**src/rtl/sprite_loader.sv**
```systemverilog
// Sprite image loader: finds a two-byte sync header in a byte stream, then writes one
// frame of packed RGB pixels to image RAM while keeping a running modulo-256 checksum.
module sprite_loader #(
  parameter int          ADDR_BITS = 16,
  parameter int          TIMEOUT   = 1000000,
  parameter logic [7:0]  SYNC0     = 8'hA5,
  parameter logic [7:0]  SYNC1     = 8'h5A
) (
  input  logic                 clk,
  input  logic                 reset,
  input  logic                 start,
  input  logic [7:0]           in_data,
  input  logic                 in_valid,
  output logic                 in_ready,
  output logic                 ram_we,
  output logic [ADDR_BITS-1:0] ram_addr,
  output logic [7:0]           ram_wdata,
  output logic                 busy,
  output logic                 done,
  output logic                 error,
  output logic [7:0]           checksum
);

  localparam int                   TW     = (TIMEOUT > 1) ? $clog2(TIMEOUT) : 1;
  localparam logic [TW-1:0]        T_LAST = TW'(TIMEOUT - 1);
  localparam logic [ADDR_BITS-1:0] A_LAST = '1;

  typedef enum logic [2:0] {
    S_IDLE, S_HDR0, S_HDR1, S_LOAD, S_DONE, S_ERROR
  } state_t;

  state_t               state;
  logic [ADDR_BITS-1:0] cnt;
  logic [TW-1:0]        idle_cnt;
  logic [7:0]           sum;
  logic                 vld_p1;
  logic [ADDR_BITS-1:0] addr_p1;
  logic [7:0]           wdata_p1;
  logic                 active;
  logic                 accept;

  function automatic logic [7:0] csum_add(input logic [7:0] a, input logic [7:0] b);
    return a + b;
  endfunction

  assign active = (state == S_HDR0) || (state == S_HDR1) || (state == S_LOAD);
  assign accept = in_valid & in_ready;

  // Outputs are forced to zero for the whole cycle reset is asserted.
  assign in_ready  = active & ~reset;
  assign busy      = active & ~reset;
  assign done      = (state == S_DONE) & ~reset;
  assign error     = (state == S_ERROR) & ~reset;
  assign ram_we    = vld_p1 & ~reset;
  assign ram_addr  = reset ? '0 : addr_p1;
  assign ram_wdata = reset ? '0 : wdata_p1;
  assign checksum  = reset ? '0 : sum;

  // Stage p0 -> p1: accepted payload byte becomes a RAM write on the next cycle.
  always_ff @(posedge clk) begin
    if (reset) begin
      state    <= S_IDLE;
      cnt      <= '0;
      idle_cnt <= '0;
      sum      <= '0;
      vld_p1   <= 1'b0;
      addr_p1  <= '0;
      wdata_p1 <= '0;
    end else begin
      vld_p1 <= 1'b0;
      case (state)
        S_IDLE, S_DONE, S_ERROR: begin
          if (start) begin
            state    <= S_HDR0;
            cnt      <= '0;
            idle_cnt <= '0;
            sum      <= '0;
            addr_p1  <= '0;
          end
        end
        default: begin
          if (accept) begin
            idle_cnt <= '0;
            case (state)
              S_HDR0: begin
                if (in_data == SYNC0) state <= S_HDR1;
              end
              S_HDR1: begin
                if (in_data == SYNC1)      state <= S_LOAD;
                else if (in_data != SYNC0) state <= S_HDR0;
              end
              S_LOAD: begin
                vld_p1   <= 1'b1;
                addr_p1  <= cnt;
                wdata_p1 <= in_data;
                sum      <= csum_add(sum, in_data);
                // Last address ends the frame; the counter never wraps back to 0.
                if (cnt == A_LAST) state <= S_DONE;
                else               cnt   <= cnt + 1'b1;
              end
              default: ;
            endcase
          end else if (idle_cnt == T_LAST) begin
            state <= S_ERROR;
          end else begin
            idle_cnt <= idle_cnt + 1'b1;
          end
        end
      endcase
    end
  end

endmodule
```
**config.mk**
```make
export PLATFORM = asap7
export DESIGN_NAME = sprite_loader
export DESIGN_NICKNAME = d
export VERILOG_FILES = /design/src/rtl/sprite_loader.sv
export SDC_FILE = /design/constraint.sdc
export NUM_CORES = 1
export LEC_CHECK = 0
export BUFFER_PORTS_ARGS = -buffer_cell BUFx2_ASAP7_75t_R
export CORE_ASPECT_RATIO = 2
export CORE_MARGIN = 1
export CORE_UTILIZATION = 45
export CORNER = BC
export CTS_CLUSTER_SIZE = 28
export DETAILED_ROUTE_END_ITERATION = 6
export PLACE_DENSITY = 0.66
export REMOVE_ABC_BUFFERS = 1
export SYNTH_ARGS = -nofsm -noshare
export SYNTH_HDL_FRONTEND = slang
export SYNTH_SLANG_ARGS = --single-unit
```
**constraint.sdc**
```tcl
# times in ps, capacitances in fF
create_clock -name clk -period 410 [get_ports clk]
set_input_delay 61.5 -clock clk [delete_from_list [all_inputs] [get_ports clk]]
set_output_delay 61.5 -clock clk [all_outputs]
set_load 2 [all_outputs]
```
After elaboration in Yosys (flattened, before gate mapping)
Cells that the tools add are included.
- register bits after elaboration: 72
- output and inout port bits: 37
- logic and storage cells: 77
- add/subtract/negate cells: 3
- eq/ne operators: 17
- muxes and demuxes: 29
- bitwise gates (word level): 8
- reductions and logical operators: 13
- operator list (operator ; number):
    16-bit two-way mux ; 9
    20-bit two-way mux ; 4
    8-bit two-way mux ; 6
    3-bit two-way mux ; 8
    20-bit by 1-bit adder with 20-bit output, second input constant ; 1
    20-bit equality test, second input constant ; 1
    16-bit by 1-bit adder with 16-bit output, second input constant ; 1
    16-bit equality test, second input constant ; 1
    3-bit one-hot mux with 3 select lines ; 1
    8-bit adder ; 1
    8-bit by 7-bit equality test with 1-bit output, second input constant ; 1
    8-bit equality test, second input constant ; 1
    4-bit by 2-bit != test with 1-bit output, second input constant ; 2
    8-bit != test, second input constant ; 1
    3-bit by 2-bit equality test with 1-bit output, second input constant ; 2
    3-bit equality test, second input constant ; 2
    3-bit AND reduction ; 2
    6-bit AND reduction ; 1
    1-bit AND ; 5
    5-bit by 1-bit != test with 1-bit output, second input constant ; 1
    5-bit by 2-bit != test with 1-bit output, second input constant ; 1
    5-bit OR reduction ; 1
    4-bit AND reduction ; 1
    2-bit nonzero test ; 2
    11 further kinds ; 14

Longest topological paths before layout
Gate-level depths: netlist of run 1.
- depth after elaboration: 7
- gate-level depth with buffers: 10

Least setup slack after synthesis of run 1
No wires, ideal clock.
- path kind: input to register
- start point: input port reset
- end point: register idle_cnt[3]
- arrival time: 264.8 ps
- data required time: 394.7 ps
- path slack: 129.9 ps
- stages on the path: 10
- path through: BUFx2 -> INVx1 -> AND4x1 -> BUFx2 -> NOR2x1 -> AO21x1 -> BUFx2 -> OR4x1 -> NAND2x1 -> AND3x1
- longest elaborated chain between the ends: 5
- RTL lines (item ; RTL line ; RTL):
    from (decl) ; 10 ; input logic reset,
    1-bit inverter ; 50 ; assign in_ready = active & ~reset;
    1-bit AND ; 50 ;
    1-bit AND ; 47 ; assign accept = in_valid & in_ready;
    3-bit by 2-bit != test with 1-bit output (no line) or 20-bit two-way mux (tied branches) ; - ;
    2-bit AND reduction (no line) or 20-bit two-way mux (tied branches) ; - ;
    to (signal assigned) ; 106 ; idle_cnt <= idle_cnt + 1'b1;
    to (decl) ; 34 ; logic [TW-1:0] idle_cnt;
Several ways; a longest one is shown, not always the timed one.
A chain may end at the register's enable or synchronous reset.

Worst setup path in the final report of run 1
- start point: register cnt[0]
- end point: register state[1]
- longest elaborated chain between the ends: 3
- RTL lines (item ; RTL line ; RTL):
    from (decl) ; 33 ; logic [ADDR_BITS-1:0] cnt;
    from (signal assigned) ; 99 ; else cnt <= cnt + 1'b1;
    16-bit equality test ; 98 ; if (cnt == A_LAST) state <= S_DONE;
    4-bit by 2-bit != test with 1-bit output (no line) ; - ;
    6-bit AND reduction (no line) ; - ;
    to (signal assigned) ; 90 ; else if (in_data != SYNC0) state <= S_HDR0;
    to (signal assigned) ; 98 ;
    to (signal assigned) ; 104 ; state <= S_ERROR;
    to (decl) ; 32 ; state_t state;
No other way between the ends.

==> metrics.md, run 1 <==
| Metric | Value |
|---|---|
| Outcome | completed |
| Total track usage | 0.0778 |
| Crit path max fanout | 13 |
| Post-synthesis cell area | approximately 60 um2 |
| Period utilization | 0.759 |
| Num ports | 49 |
| Clock skew | approximately 4.8 ps |
| Worst Path Arrival | 351 ps |
| Critical Path Start Type | register |
| Max Root-Sink Buffers | 2 |
| Area grow syn2layout | 12.9% |
| Slew at the pin with the worst max-slew slack | 141 ps |
| M3 wire length | 638 um |
| Antenna viol nets, final | 0 |
| Relative slew slack | 0.560 |
| CTS sink count | 72 |
| PD cells | 10200 nW/um2 |
| Root buf cell | BUFx4 |
| Die height | 18.2 um |
| Core area | 128 um2 |
| Reg clk slew, reported paths | about 23 ps |
| First DRT Iteration DRCs | 135 |
| Register area | between 20 and 25 um2 |
| Final core utilization | 0.521 |
| Crit path max-delay cell type | OR5x1 |
| CTS Buf Count | 9 |
| First-pass GRT wire length | approximately 1800 um |
| M3 Usage GRT | 0.179 |
| Post-Syn Area per Cell | roughly 0.12 um2 |
| Non-Filler Instances | between 600 and 700 |
| CTS Hold Bufs | 0 |
| Peak VDD IR | 4010 uV |
| Largest net degree at the start of global routing | 58 |
| CP delay by family, top | simple AND/OR/NAND/NOR gates |
| Worst path cell trace | OR3x1, OR5x1, OR4x1, NAND2x1, AND4x1, AND3x1, OA21x2 |
| WS Path Type | register to register |
| Worst-Skew Late Latency | ~50 ps |
| Number of setup buffers added after CTS | 0 |
| Final Critical Period | around 310 ps |
| H-Tree Depth | 3 |
| Area of the multi-input gates | 33.8 um2 |
| TritonCTS clock tree | done |
| Switch Pwr | 0.209 mW |
| Net Sw Frac | 0.306 |
| Max incr delay on CP | 52 ps |
| Placed Cells | 619 |
| Die width | 10.1 um |
| TNS Setup | 0 ps |
| Fin nets | 525 |
| Total gr overflow | 0 |
| Busiest grt layer | M3 |
| Rows | slightly below 60 |
| DIE AREA | 184 um2 |
| # setup viols final | 0 |
| Via count | 4181 |
| GRT M2 Usage | 0.151 |
| Fmax | 3210 MHz |
| Yosys warning count | 1 |
| Ys async rst share | 0 |
| Comb pwr share | 0.203 |
| Vias/cell | 6.58 |
| P_int | 0.475 mW |
| Ant diodes | 0 |
| Detailed placer's ending HPWL | 828 um |
| LEAKAGE | 40.4 nW |
| Max-slew violations | 0 |
| Port bufs | 48 |
| Hold Crit Class | input port to register |
| Seq/Total Area, Yosys | 0.355 |
| Commonest register cell after synthesis | DFFHQNx1 |
| Cells after Synth | 478 |
| Post-Route WL | 1130 um |
| Clk pwr share | 0.374 |
| Starting Density | 0.461 |
| GRT M4 Usage | 0.0214 |
| Crit end category | register |
| WL M2 | 397 um |
| Setup repair after global routing missed its margin | false |
| Number of global-route vias before repair | 4065 |
| CP required | 450 ps |
| Yosys reg bits | 72 |
| Sequential Power Share | 0.423 |
| DR WL M4 | about 62 um |
| Routed wire per std cell | 1.78 um |
| Yosys cell types | 33 |
| Number of max-cap violations | 0 |
| Buf/Inv on CP | 0 |
| Quantity of gates resized following cts | 0 |
| Hold Violations, Final | 0 |
| GPL Wtd Cong | 0.535 |
| Share of layout cells above drive strength 1 | 0.257 |
| First-pass DRT Iterations | 4 |
| # DRC | 0 |
| Filler cell count | ~700 |
## state kept, by name, summed over array words and instances, names as in the netlist
name and count:
cnt 16, sum 8, vld_p1 1, addr_p1 16, state 3, wdata_p1 8, idle_cnt 20
## per-layer routing
| metal | share of wire | vias to the layer above |
|---|---|---|
| M1 | - | 1718 |
| M2 | 0.35 | 2280 |
| M3 | 0.57 | 145 |
| M4 | 0.055 | 38 |
| M5 | 0.027 | 0 |
| M6 | 0 | 0 |
| M7 | 0 | - |
## cells in the mapped netlist (3+ instances only)
cell type,n,share of area
AND4x1,6,0.010
AND2x2,20,0.030
OA211x2,4,0.0079
OR4x1,19,0.033
NOR2x1,53,0.078
OR2x2,5,0.0074
AO21x1,33,0.049
NAND2x1,26,0.038
AND3x1,16,0.024
OR5x1,5,0.0099
OR3x1,31,0.046
BUFx2,26,0.032
OAI21x1,15,0.030
NOR3x1,5,0.014
OA21x2,21,0.036
AND5x1,4,0.0079
INVx1,50,0.037
AOI21x1,21,0.041
MAJx2,3,0.0067
XOR2x2,5,0.014
AO221x1,6,0.015
AO22x1,18,0.040
DFFHQNx1,72,0.35
XNOR2x2,5,0.014
## worst reg2reg max path, stage delays in order (launching register included)
cell and delay (ps):
DFFHQNx1 51, OR3x1 40, OR5x1 52, OR4x1 37, NAND2x1 37, AND4x1 47, AND3x1 23, OA21x2 15
## metrics by stage
step / hold WS, ps / instance area, um2 / setup slack (ps) / power, mW
after floorplan: 37.5 / 57.0 / 61.3 / 0.410
after global placement: 39.8 / 64.3 / 98.5 / 0.438
after detailed placement: 40.1 / 64.3 / 93.3 / 0.439
after CTS: 27.3 / 66.8 / 104 / 0.687
after global routing: 26.8 / 66.8 / 91.3 / 0.703
final: 28.0 / 66.8 / 98.6 / 0.684
## area by class of cell
| class | instances | share of cell area |
|---|---|---|
| Timing Repair Buffer | 51 | 0.0572 |
| Sequential cell | 72 | 0.314 |
| Inverter | 50 | 0.0328 |
| Multi-Input combinational cell | 328 | 0.507 |
| Clock buffer | 12 | 0.0304 |
| Clock inverter | 4 | 0.00677 |
| Tap cell | 118 | 0.0515 |
## power by group through the flow
stage                     clock network [mW]  logic (mW)  registers [mW]
final                                  0.256       0.139           0.289
after global placement                     0       0.138           0.300
after global routing                   0.268       0.145           0.290
after floorplan                            0       0.112           0.298
after detailed placement                   0       0.139           0.300
after CTS                              0.259       0.139           0.289
## placed cells by master, fill, tap and decap left out, drive strengths merged, types with 15 or more instances in the layout
cell type,Yosys,routed
OA21,21,21
OAI21,15,15
OR3,31,31
INV,50,54
BUF,28,63
AND2,21,21
OR4,19,19
NAND2,26,26
NOR2,53,53
AND3,16,16
AOI21,21,21
DFFHQN,72,72
AO21,33,33
AO22,18,18
## final timing paths
| path | startpoint | end | slack, ps | cells past startpoint |
|---|---|---|---|---|
| worst max register to register | cnt[0] | state[1] | 99 | 7 |
| worst max-delay path | cnt[0] | state[1] | 99 | 7 |
| worst min register to register | cnt[15] | cnt[15] | 40 | 1 |
| worst min-delay path | in_data[7] | wdata_p1[7] | 28 | 2 |
## cell families (layout without fill, tap and decap cells)
logic type	Yosys count	in the layout	synth area share
AND/OR/NAND/NOR	192	192	0.303
AO/OA/AOI/OAI	122	122	0.232
buffers and inverters	78	117	0.0730
flip-flops	72	72	0.355
XOR/XNOR	10	10	0.0271
adder cells (fa/ha/maj)	4	4	0.0101
Power figures use the tool's default switching activity.
==> run 2: changes to the inputs <==
--- a/config.mk
+++ b/config.mk
@@ -12,7 +12,7 @@
 export CORNER = BC
 export CTS_CLUSTER_SIZE = 28
 export DETAILED_ROUTE_END_ITERATION = 6
-export PLACE_DENSITY = 0.66
+export PLACE_DENSITY = 0.68
 export REMOVE_ABC_BUFFERS = 1
 export SYNTH_ARGS = -nofsm -noshare
 export SYNTH_HDL_FRONTEND = slang
==> constraint.sdc (replaced) <==
# times in ps, capacitances in fF
create_clock -name clk -period 280 [get_ports clk]
set_input_delay 42 -clock clk [delete_from_list [all_inputs] [get_ports clk]]
set_output_delay 42 -clock clk [all_outputs]
set_load 2 [all_outputs]
==> run 2 against run 1 <==
Routed wire length down 0.18%. Sequential share of layout area down 0.46 points. First-iteration DRC count down 32%. Count of clock-buffer cells in the layout unchanged. Register-to-register slack worse by 80 ps. Non-clock buffer count up 18. Die area unchanged. Largest power group unchanged.
==> metrics.md, run 2 (same netlist as run 1, synthesis figures left out) <==
| Metric | Value |
|---|---|
| Quantity of gates resized following cts | 0 (unchanged) |
| Rows | 59 (unchanged) |
| Die width | 10.1 um (unchanged) |
| Total gr overflow | 0 (unchanged) |
| Placed instance area | 65.8 um2 (+2.4%) |
| Area of the multi-input gates | 33.8 um2 (unchanged) |
| Placed Cells | 637 (+2.9%) |
| Pre-CTS setup slack | 17.0 ps (-76.3 ps) |
| Slew at the pin with the worst max-slew slack | 92.6 ps (-48.3 ps) |
| Biggest regs | idle_cnt (20), addr_p1 (16), cnt (16) |
| GPL Wtd Cong | 0.528 (-1.3%) |
| CTS Hold Bufs | 0 (unchanged) |
| Crit end category | register |
| Worst path cell trace | OR4x1, OR4x1, OR4x1, OR2x2, OR4x1, XOR2x2, AND2x4 |
| Non-Filler Instances | 652 (+2.7%) |
| CP required | 320 ps (-130 ps) |
| Die height | 18.2 um (unchanged) |
| TNS Setup | 0 ps (unchanged) |
| Fin nets | 543 (+3.4%) |
| Max incr delay on CP | 45 ps (-7 ps) |
| Filler cell count | 723 (+0.98%) |
| Commonest non-fill, non-tap cell in the layout | DFFHQNx1 |
| Detailed placer's ending HPWL | 861 um (+3.9%) |
| Hold Crit Class | input port to register |
| LEAKAGE | 41.7 nW (+3.4%) |
| Most frequent cells in the layout | DFFHQNx1 (72), NOR2x1 (53), INVx1 (50), BUFx2 (48), AO21x1 (33) |
| Buf/Inv on CP | 0 (unchanged) |
| Share of layout cells above drive strength 1 | 0.281 (+0.0236) |
| First DRT Iteration DRCs | 92 (-32%) |
| Hold Violations, Final | 0 (unchanged) |
| Final core utilization | 0.529 (+0.00774) |
| Reg with most FFs | idle_cnt |
| Ant diodes | 0 (unchanged) |
| Final worst-path setup slack | 19.1 ps (-79.5 ps) |
| # setup viols final | 0 (unchanged) |
| Final Critical Period | 261 ps (-50.5 ps) |
| Reg clk slew, reported paths | 18 ps (-5 ps) |
| Starting Density | 0.461 (unchanged) |
| Register area | 21.0 um2 (unchanged) |
| Number of setup buffers added after CTS | 0 (unchanged) |
| Port bufs | 48 (unchanged) |
| Peak VDD IR | 4050 uV (+0.94%) |
| PD cells | 14100 nW/um2 (+37%) |
| Critical Path Start Type | register |
| CTS sink count | 72 (unchanged) |
| Num ports | 49 (unchanged) |
| Post-Route WL | 1130 um (-0.18%) |
| Worst Path Arrival | 301 ps (-51 ps) |
| Area grow syn2layout | 14.5% |
| Fmax | 3830 MHz (+19%) |
| Largest net degree at the start of global routing | 36 (-38%) |
| Final instance area | 67.8 um2 (+1.5%) |
| First-pass DRT Iterations | 3 (-1) |
| Root buf cell | BUFx4 |
| Number of max-cap violations | 0 (unchanged) |
| Via count | 4231 (+1.2%) |
| Clock skew | 3.17 ps (-1.59 ps) |
| Setup repair after global routing missed its margin | false |
| Crit path max fanout | 6 (-7) |
| Outcome | completed |
| Max reg flops | 20 (unchanged) |
| Total track usage | 0.0775 (-0.000244) |
| CTS Buf Count | 9 (unchanged) |
| TritonCTS clock tree | done |
| Max Root-Sink Buffers | 2 (unchanged) |
| Worst-Skew Late Latency | 47 ps (-2 ps) |
| Core area | 128 um2 (unchanged) |
| Crit path max-delay cell type | DFFHQNx1 |
| Period utilization | 0.932 (+0.172) |
| # DRC | 0 (unchanged) |
| CP delay by family, top | simple AND/OR/NAND/NOR gates |
| Routed wire per std cell | 1.73 um (-2.8%) |
| Max-slew violations | 0 (unchanged) |
| H-Tree Depth | 3 (unchanged) |
| First-pass GRT wire length | 1850 um (+0.11%) |
| CP dominant cell by count | OR4x1 |
| DIE AREA | 184 um2 (unchanged) |
| Vias/cell | 6.49 (-1.4%) |
| Number of global-route vias before repair | 4179 (+2.8%) |
| Relative slew slack | 0.711 (+0.151) |
| Antenna viol nets, final | 0 (unchanged) |
| WS Path Type | register to register |
==> run 2: path summary, 6_finish.rpt <==
kind | from | end | slack, ps | cells after the start
worst max register to register | idle_cnt[2] | idle_cnt[18] | 19 | 7
worst max-delay path | idle_cnt[2] | idle_cnt[18] | 19 | 7
worst min-delay path | in_data[7] | wdata_p1[7] | 11 | 2
worst min register to register | cnt[15] | cnt[15] | 39 | 1
==> run 2: final cells by class <==
cell class	count	share of cell area
Clock inverter	3	0.00366
Tap cell	118	0.0508
Multi-Input combinational cell	328	0.499
Clock buffer	12	0.0252
Sequential cell	72	0.310
Inverter	50	0.0323
Timing Repair Buffer	69	0.0788
==> run 2: through the flow <==
stage / total power [mW] / hold WS (ps)
after floorplan: 0.600 / 36.7
after CTS: 0.957 / 9.55
after global placement: 0.657 / 38.9
after detailed placement: 0.659 / 38.9
after global routing: 0.979 / 8.08
final: 0.953 / 10.7
==> run 2: power breakdown <==
part	internal, mW	total [mW]	switching [mW]
clock	0.163	0.309	0.146
combinational	0.0961	0.225	0.128
sequential	0.404	0.419	0.0155
total	0.663	0.953	0.290
==> run 2: worst register-to-register path, stage by stage, from the launching register on <==
cell,delay (ps)
DFFHQNx1,45
OR4x1,44
OR4x1,33
OR4x1,33
OR2x2,26
OR4x1,32
XOR2x2,27
AND2x4,13
==> run 2: routing by layer <==
layer	vias up	track usage	routed length (um)
M7	-	0	0
M3	148	0.183	634
M1	1753	-	-
M5	0	0.0242	36
M4	36	0.0205	63
M2	2294	0.144	392
M6	0	0	0
==> run 3: changes to the inputs <==
--- a/config.mk
+++ b/config.mk
@@ -12,7 +12,7 @@
 export CORNER = BC
 export CTS_CLUSTER_SIZE = 28
 export DETAILED_ROUTE_END_ITERATION = 6
-export PLACE_DENSITY = 0.68
+export PLACE_DENSITY = 0.66
 export REMOVE_ABC_BUFFERS = 1
 export SYNTH_ARGS = -nofsm -noshare
 export SYNTH_HDL_FRONTEND = slang
==> constraint.sdc (replaced) <==
# times in ps, capacitances in fF
create_clock -name clk -period 320 [get_ports clk]
set_input_delay 48 -clock clk [delete_from_list [all_inputs] [get_ports clk]]
set_output_delay 48 -clock clk [all_outputs]
set_load 2 [all_outputs]
==> run 3 against run 2 <==
Cell count shrank 1.5%. Sequential share of layout area grew 0.47 points. Non-clock buffer count is 11 lower. Die area is the same. First-iteration DRC count down 29%. Hold slack better by 5.0 ps. Setup slack better by 19 ps. Core utilization shrank 0.78 points. Clock skew rose by 1.0 ps. Critical path type unchanged. Highest routed layer unchanged.
==> metrics.md, run 3 (same netlist as run 1, synthesis figures left out) <==
| Metric | Value |
|---|---|
| First-pass GRT wire length | 1860 um (+0.87%) |
| # setup viols final | 0 (unchanged) |
| Reg clk slew, reported paths | 19 ps (about the same) |
| Antenna viol nets, final | 0 (unchanged) |
| Relative slew slack | 0.643 (-0.0676) |
| Number of setup buffers added after CTS | 0 (unchanged) |
| WS Path Type | register to register |
| Worst Path Arrival | 323 ps (+22 ps) |
| Sequential Power Share | 0.452 (+0.012) |
| Quantity of gates resized following cts | 0 (unchanged) |
| LEAKAGE | 40.4 nW (-3.3%) |
| Commonest non-fill, non-tap cell in the layout | DFFHQNx1 |
| Placed Cells | 626 (-1.7%) |
| GPL Wtd Cong | 0.530 (+0.51%) |
| Crit path max fanout | 8 (+2) |
| Max-slew violations | 0 (unchanged) |
| CP required | 361 ps (+41 ps) |
| First DRT Iteration DRCs | 65 (-29%) |
| Max Root-Sink Buffers | 2 (unchanged) |
| Comb pwr share | 0.225 (-0.011) |
| Placed instance area | 64.8 um2 (-1.5%) |
| RR Endpoint | state[1] |
| Slew at the pin with the worst max-slew slack | 114 ps (+21.6 ps) |
| Rows | 59 (unchanged) |
| Worst r2r path cells | 7 (unchanged) |
| Largest net degree at the start of global routing | 36 (unchanged) |
| P_int | 0.563 mW (-15%) |
| Fin nets | 532 (-2.0%) |
| Period utilization | 0.881 (-0.0503) |
| Net Sw Frac | 0.313 (+0.00845) |
| First-pass DRT Iterations | 4 (+1) |
| Setup repair after global routing missed its margin | false |
| Outcome | completed |
| Total gr overflow | 0 (unchanged) |
| TritonCTS clock tree | done |
| Total track usage | 0.0789 (+0.00133) |
| PD cells | 12300 nW/um2 (-13%) |
| Biggest regs | idle_cnt (20), addr_p1 (16), cnt (16) |
| Num ports | 49 (unchanged) |
| Peak VDD IR | 3040 uV (-25%) |
| Reg with most FFs | idle_cnt |
| Port bufs | 48 (unchanged) |
| Critical Path Sink | state[1] |
| DIE AREA | 184 um2 (unchanged) |
| Non-Filler Instances | 642 (-1.5%) |
| Post-Route WL | 1180 um (+4.3%) |
| Area grow syn2layout | 12.8% |
| Routed wire per std cell | 1.83 um (+5.9%) |
| Critical Path Start Type | register |
| Starting Density | 0.461 (unchanged) |
| Switch Pwr | 0.256 mW (-12%) |
| Setup crit start | idle_cnt[1] |
| Root buf cell | BUFx4 |
| Die height | 18.2 um (unchanged) |
| Core area | 128 um2 (unchanged) |
| Share of layout cells above drive strength 1 | 0.267 (-0.0137) |
| Reg2reg setup slack | 38 ps (+19 ps) |
| Hold Violations, Final | 0 (unchanged) |
| Fmax | 3550 MHz (-7.5%) |
| Most frequent cells in the layout | DFFHQNx1 (72), NOR2x1 (53), INVx1 (50), BUFx2 (49), AO21x1 (33) |
| Number of max-cap violations | 0 (unchanged) |
| FF-to-FF Start | idle_cnt[1] |
| Worst-Skew Late Latency | 48 ps (about the same) |
| H-Tree Depth | 3 (unchanged) |
| Max reg flops | 20 (unchanged) |
| Die width | 10.1 um (unchanged) |
| Hold Crit Class | input port to register |
| CTS Hold Bufs | 0 (unchanged) |
| Via count | 4241 (+0.24%) |
| Clock skew | 4.18 ps (+1.00 ps) |
| CTS sink count | 72 (unchanged) |
| Final Critical Period | 282 ps (+21.2 ps) |
| Crit end category | register |
| Number of global-route vias before repair | 4101 (-1.9%) |
| Vias/cell | 6.61 (+1.8%) |
| # DRC | 0 (unchanged) |
| Final instance area | 66.7 um2 (-1.5%) |
| PnR Total Power | 0.819 mW (-14%) |
| Clk pwr share | 0.323 (-0.002) |
| CTS Buf Count | 9 (unchanged) |
| Ant diodes | 0 (unchanged) |
| Detailed placer's ending HPWL | 872 um (+1.4%) |
==> run 3: how the worst min path moves through the flow <==
stage,start,endpoint,cells past startpoint
after floorplan,cnt[15],cnt[15],1
after global placement,cnt[15],cnt[15],1
after detailed placement,cnt[15],cnt[15],1
after CTS,in_data[7],wdata_p1[7],2
after global routing,in_data[7],wdata_p1[7],2
final,in_data[7],wdata_p1[7],2
==> run 3: worst max-delay path, cell delays in order, from the launching register on <==
cell and delay [ps]:
DFFHQNx1 53, OR4x1 46, NOR3x1 16, AND5x1 41, OR3x1 34, AND4x1 44
AND3x1 23, OA21x2 16
==> run 3: cell type report <==
cell class              count  area, um2
inverters                  50       2.19
well taps                 118       3.44
clock inverters             3      0.248
clock buffers              13       1.66
multi-input cells         328       33.8
repair buffers             58       4.37
fillers                   730       61.4
flip-flops and latches     72       21.0
==> run 3: through the flow <==
step	hold WS, ps	worst slack, ps	setup TNS (ps)	utilization
after detailed placement	40.6	38.9	0	0.506
after global routing	13.2	33.6	0	0.521
final	15.7	37.9	0	0.521
after CTS	14.6	40.4	0	0.521
after floorplan	37.5	-28.7	-127	-
after global placement	40.0	44.1	0	0.506
==> run 3: power by group through the flow <==
stage / logic, mW / clock network [mW] / registers (mW)
after detailed placement: 0.184 / 0 / 0.383
after CTS: 0.184 / 0.267 / 0.370
after floorplan: 0.143 / 0 / 0.382
after global placement: 0.182 / 0 / 0.383
after global routing: 0.191 / 0.277 / 0.371
final: 0.184 / 0.265 / 0.370
==> run 3: routing by layer <==
metal	global-route usage	wire length, um
M2	0.148	416
M3	0.187	661
M4	0.0189	62
M5	0.0244	34
M6	0	0
M7	0	0
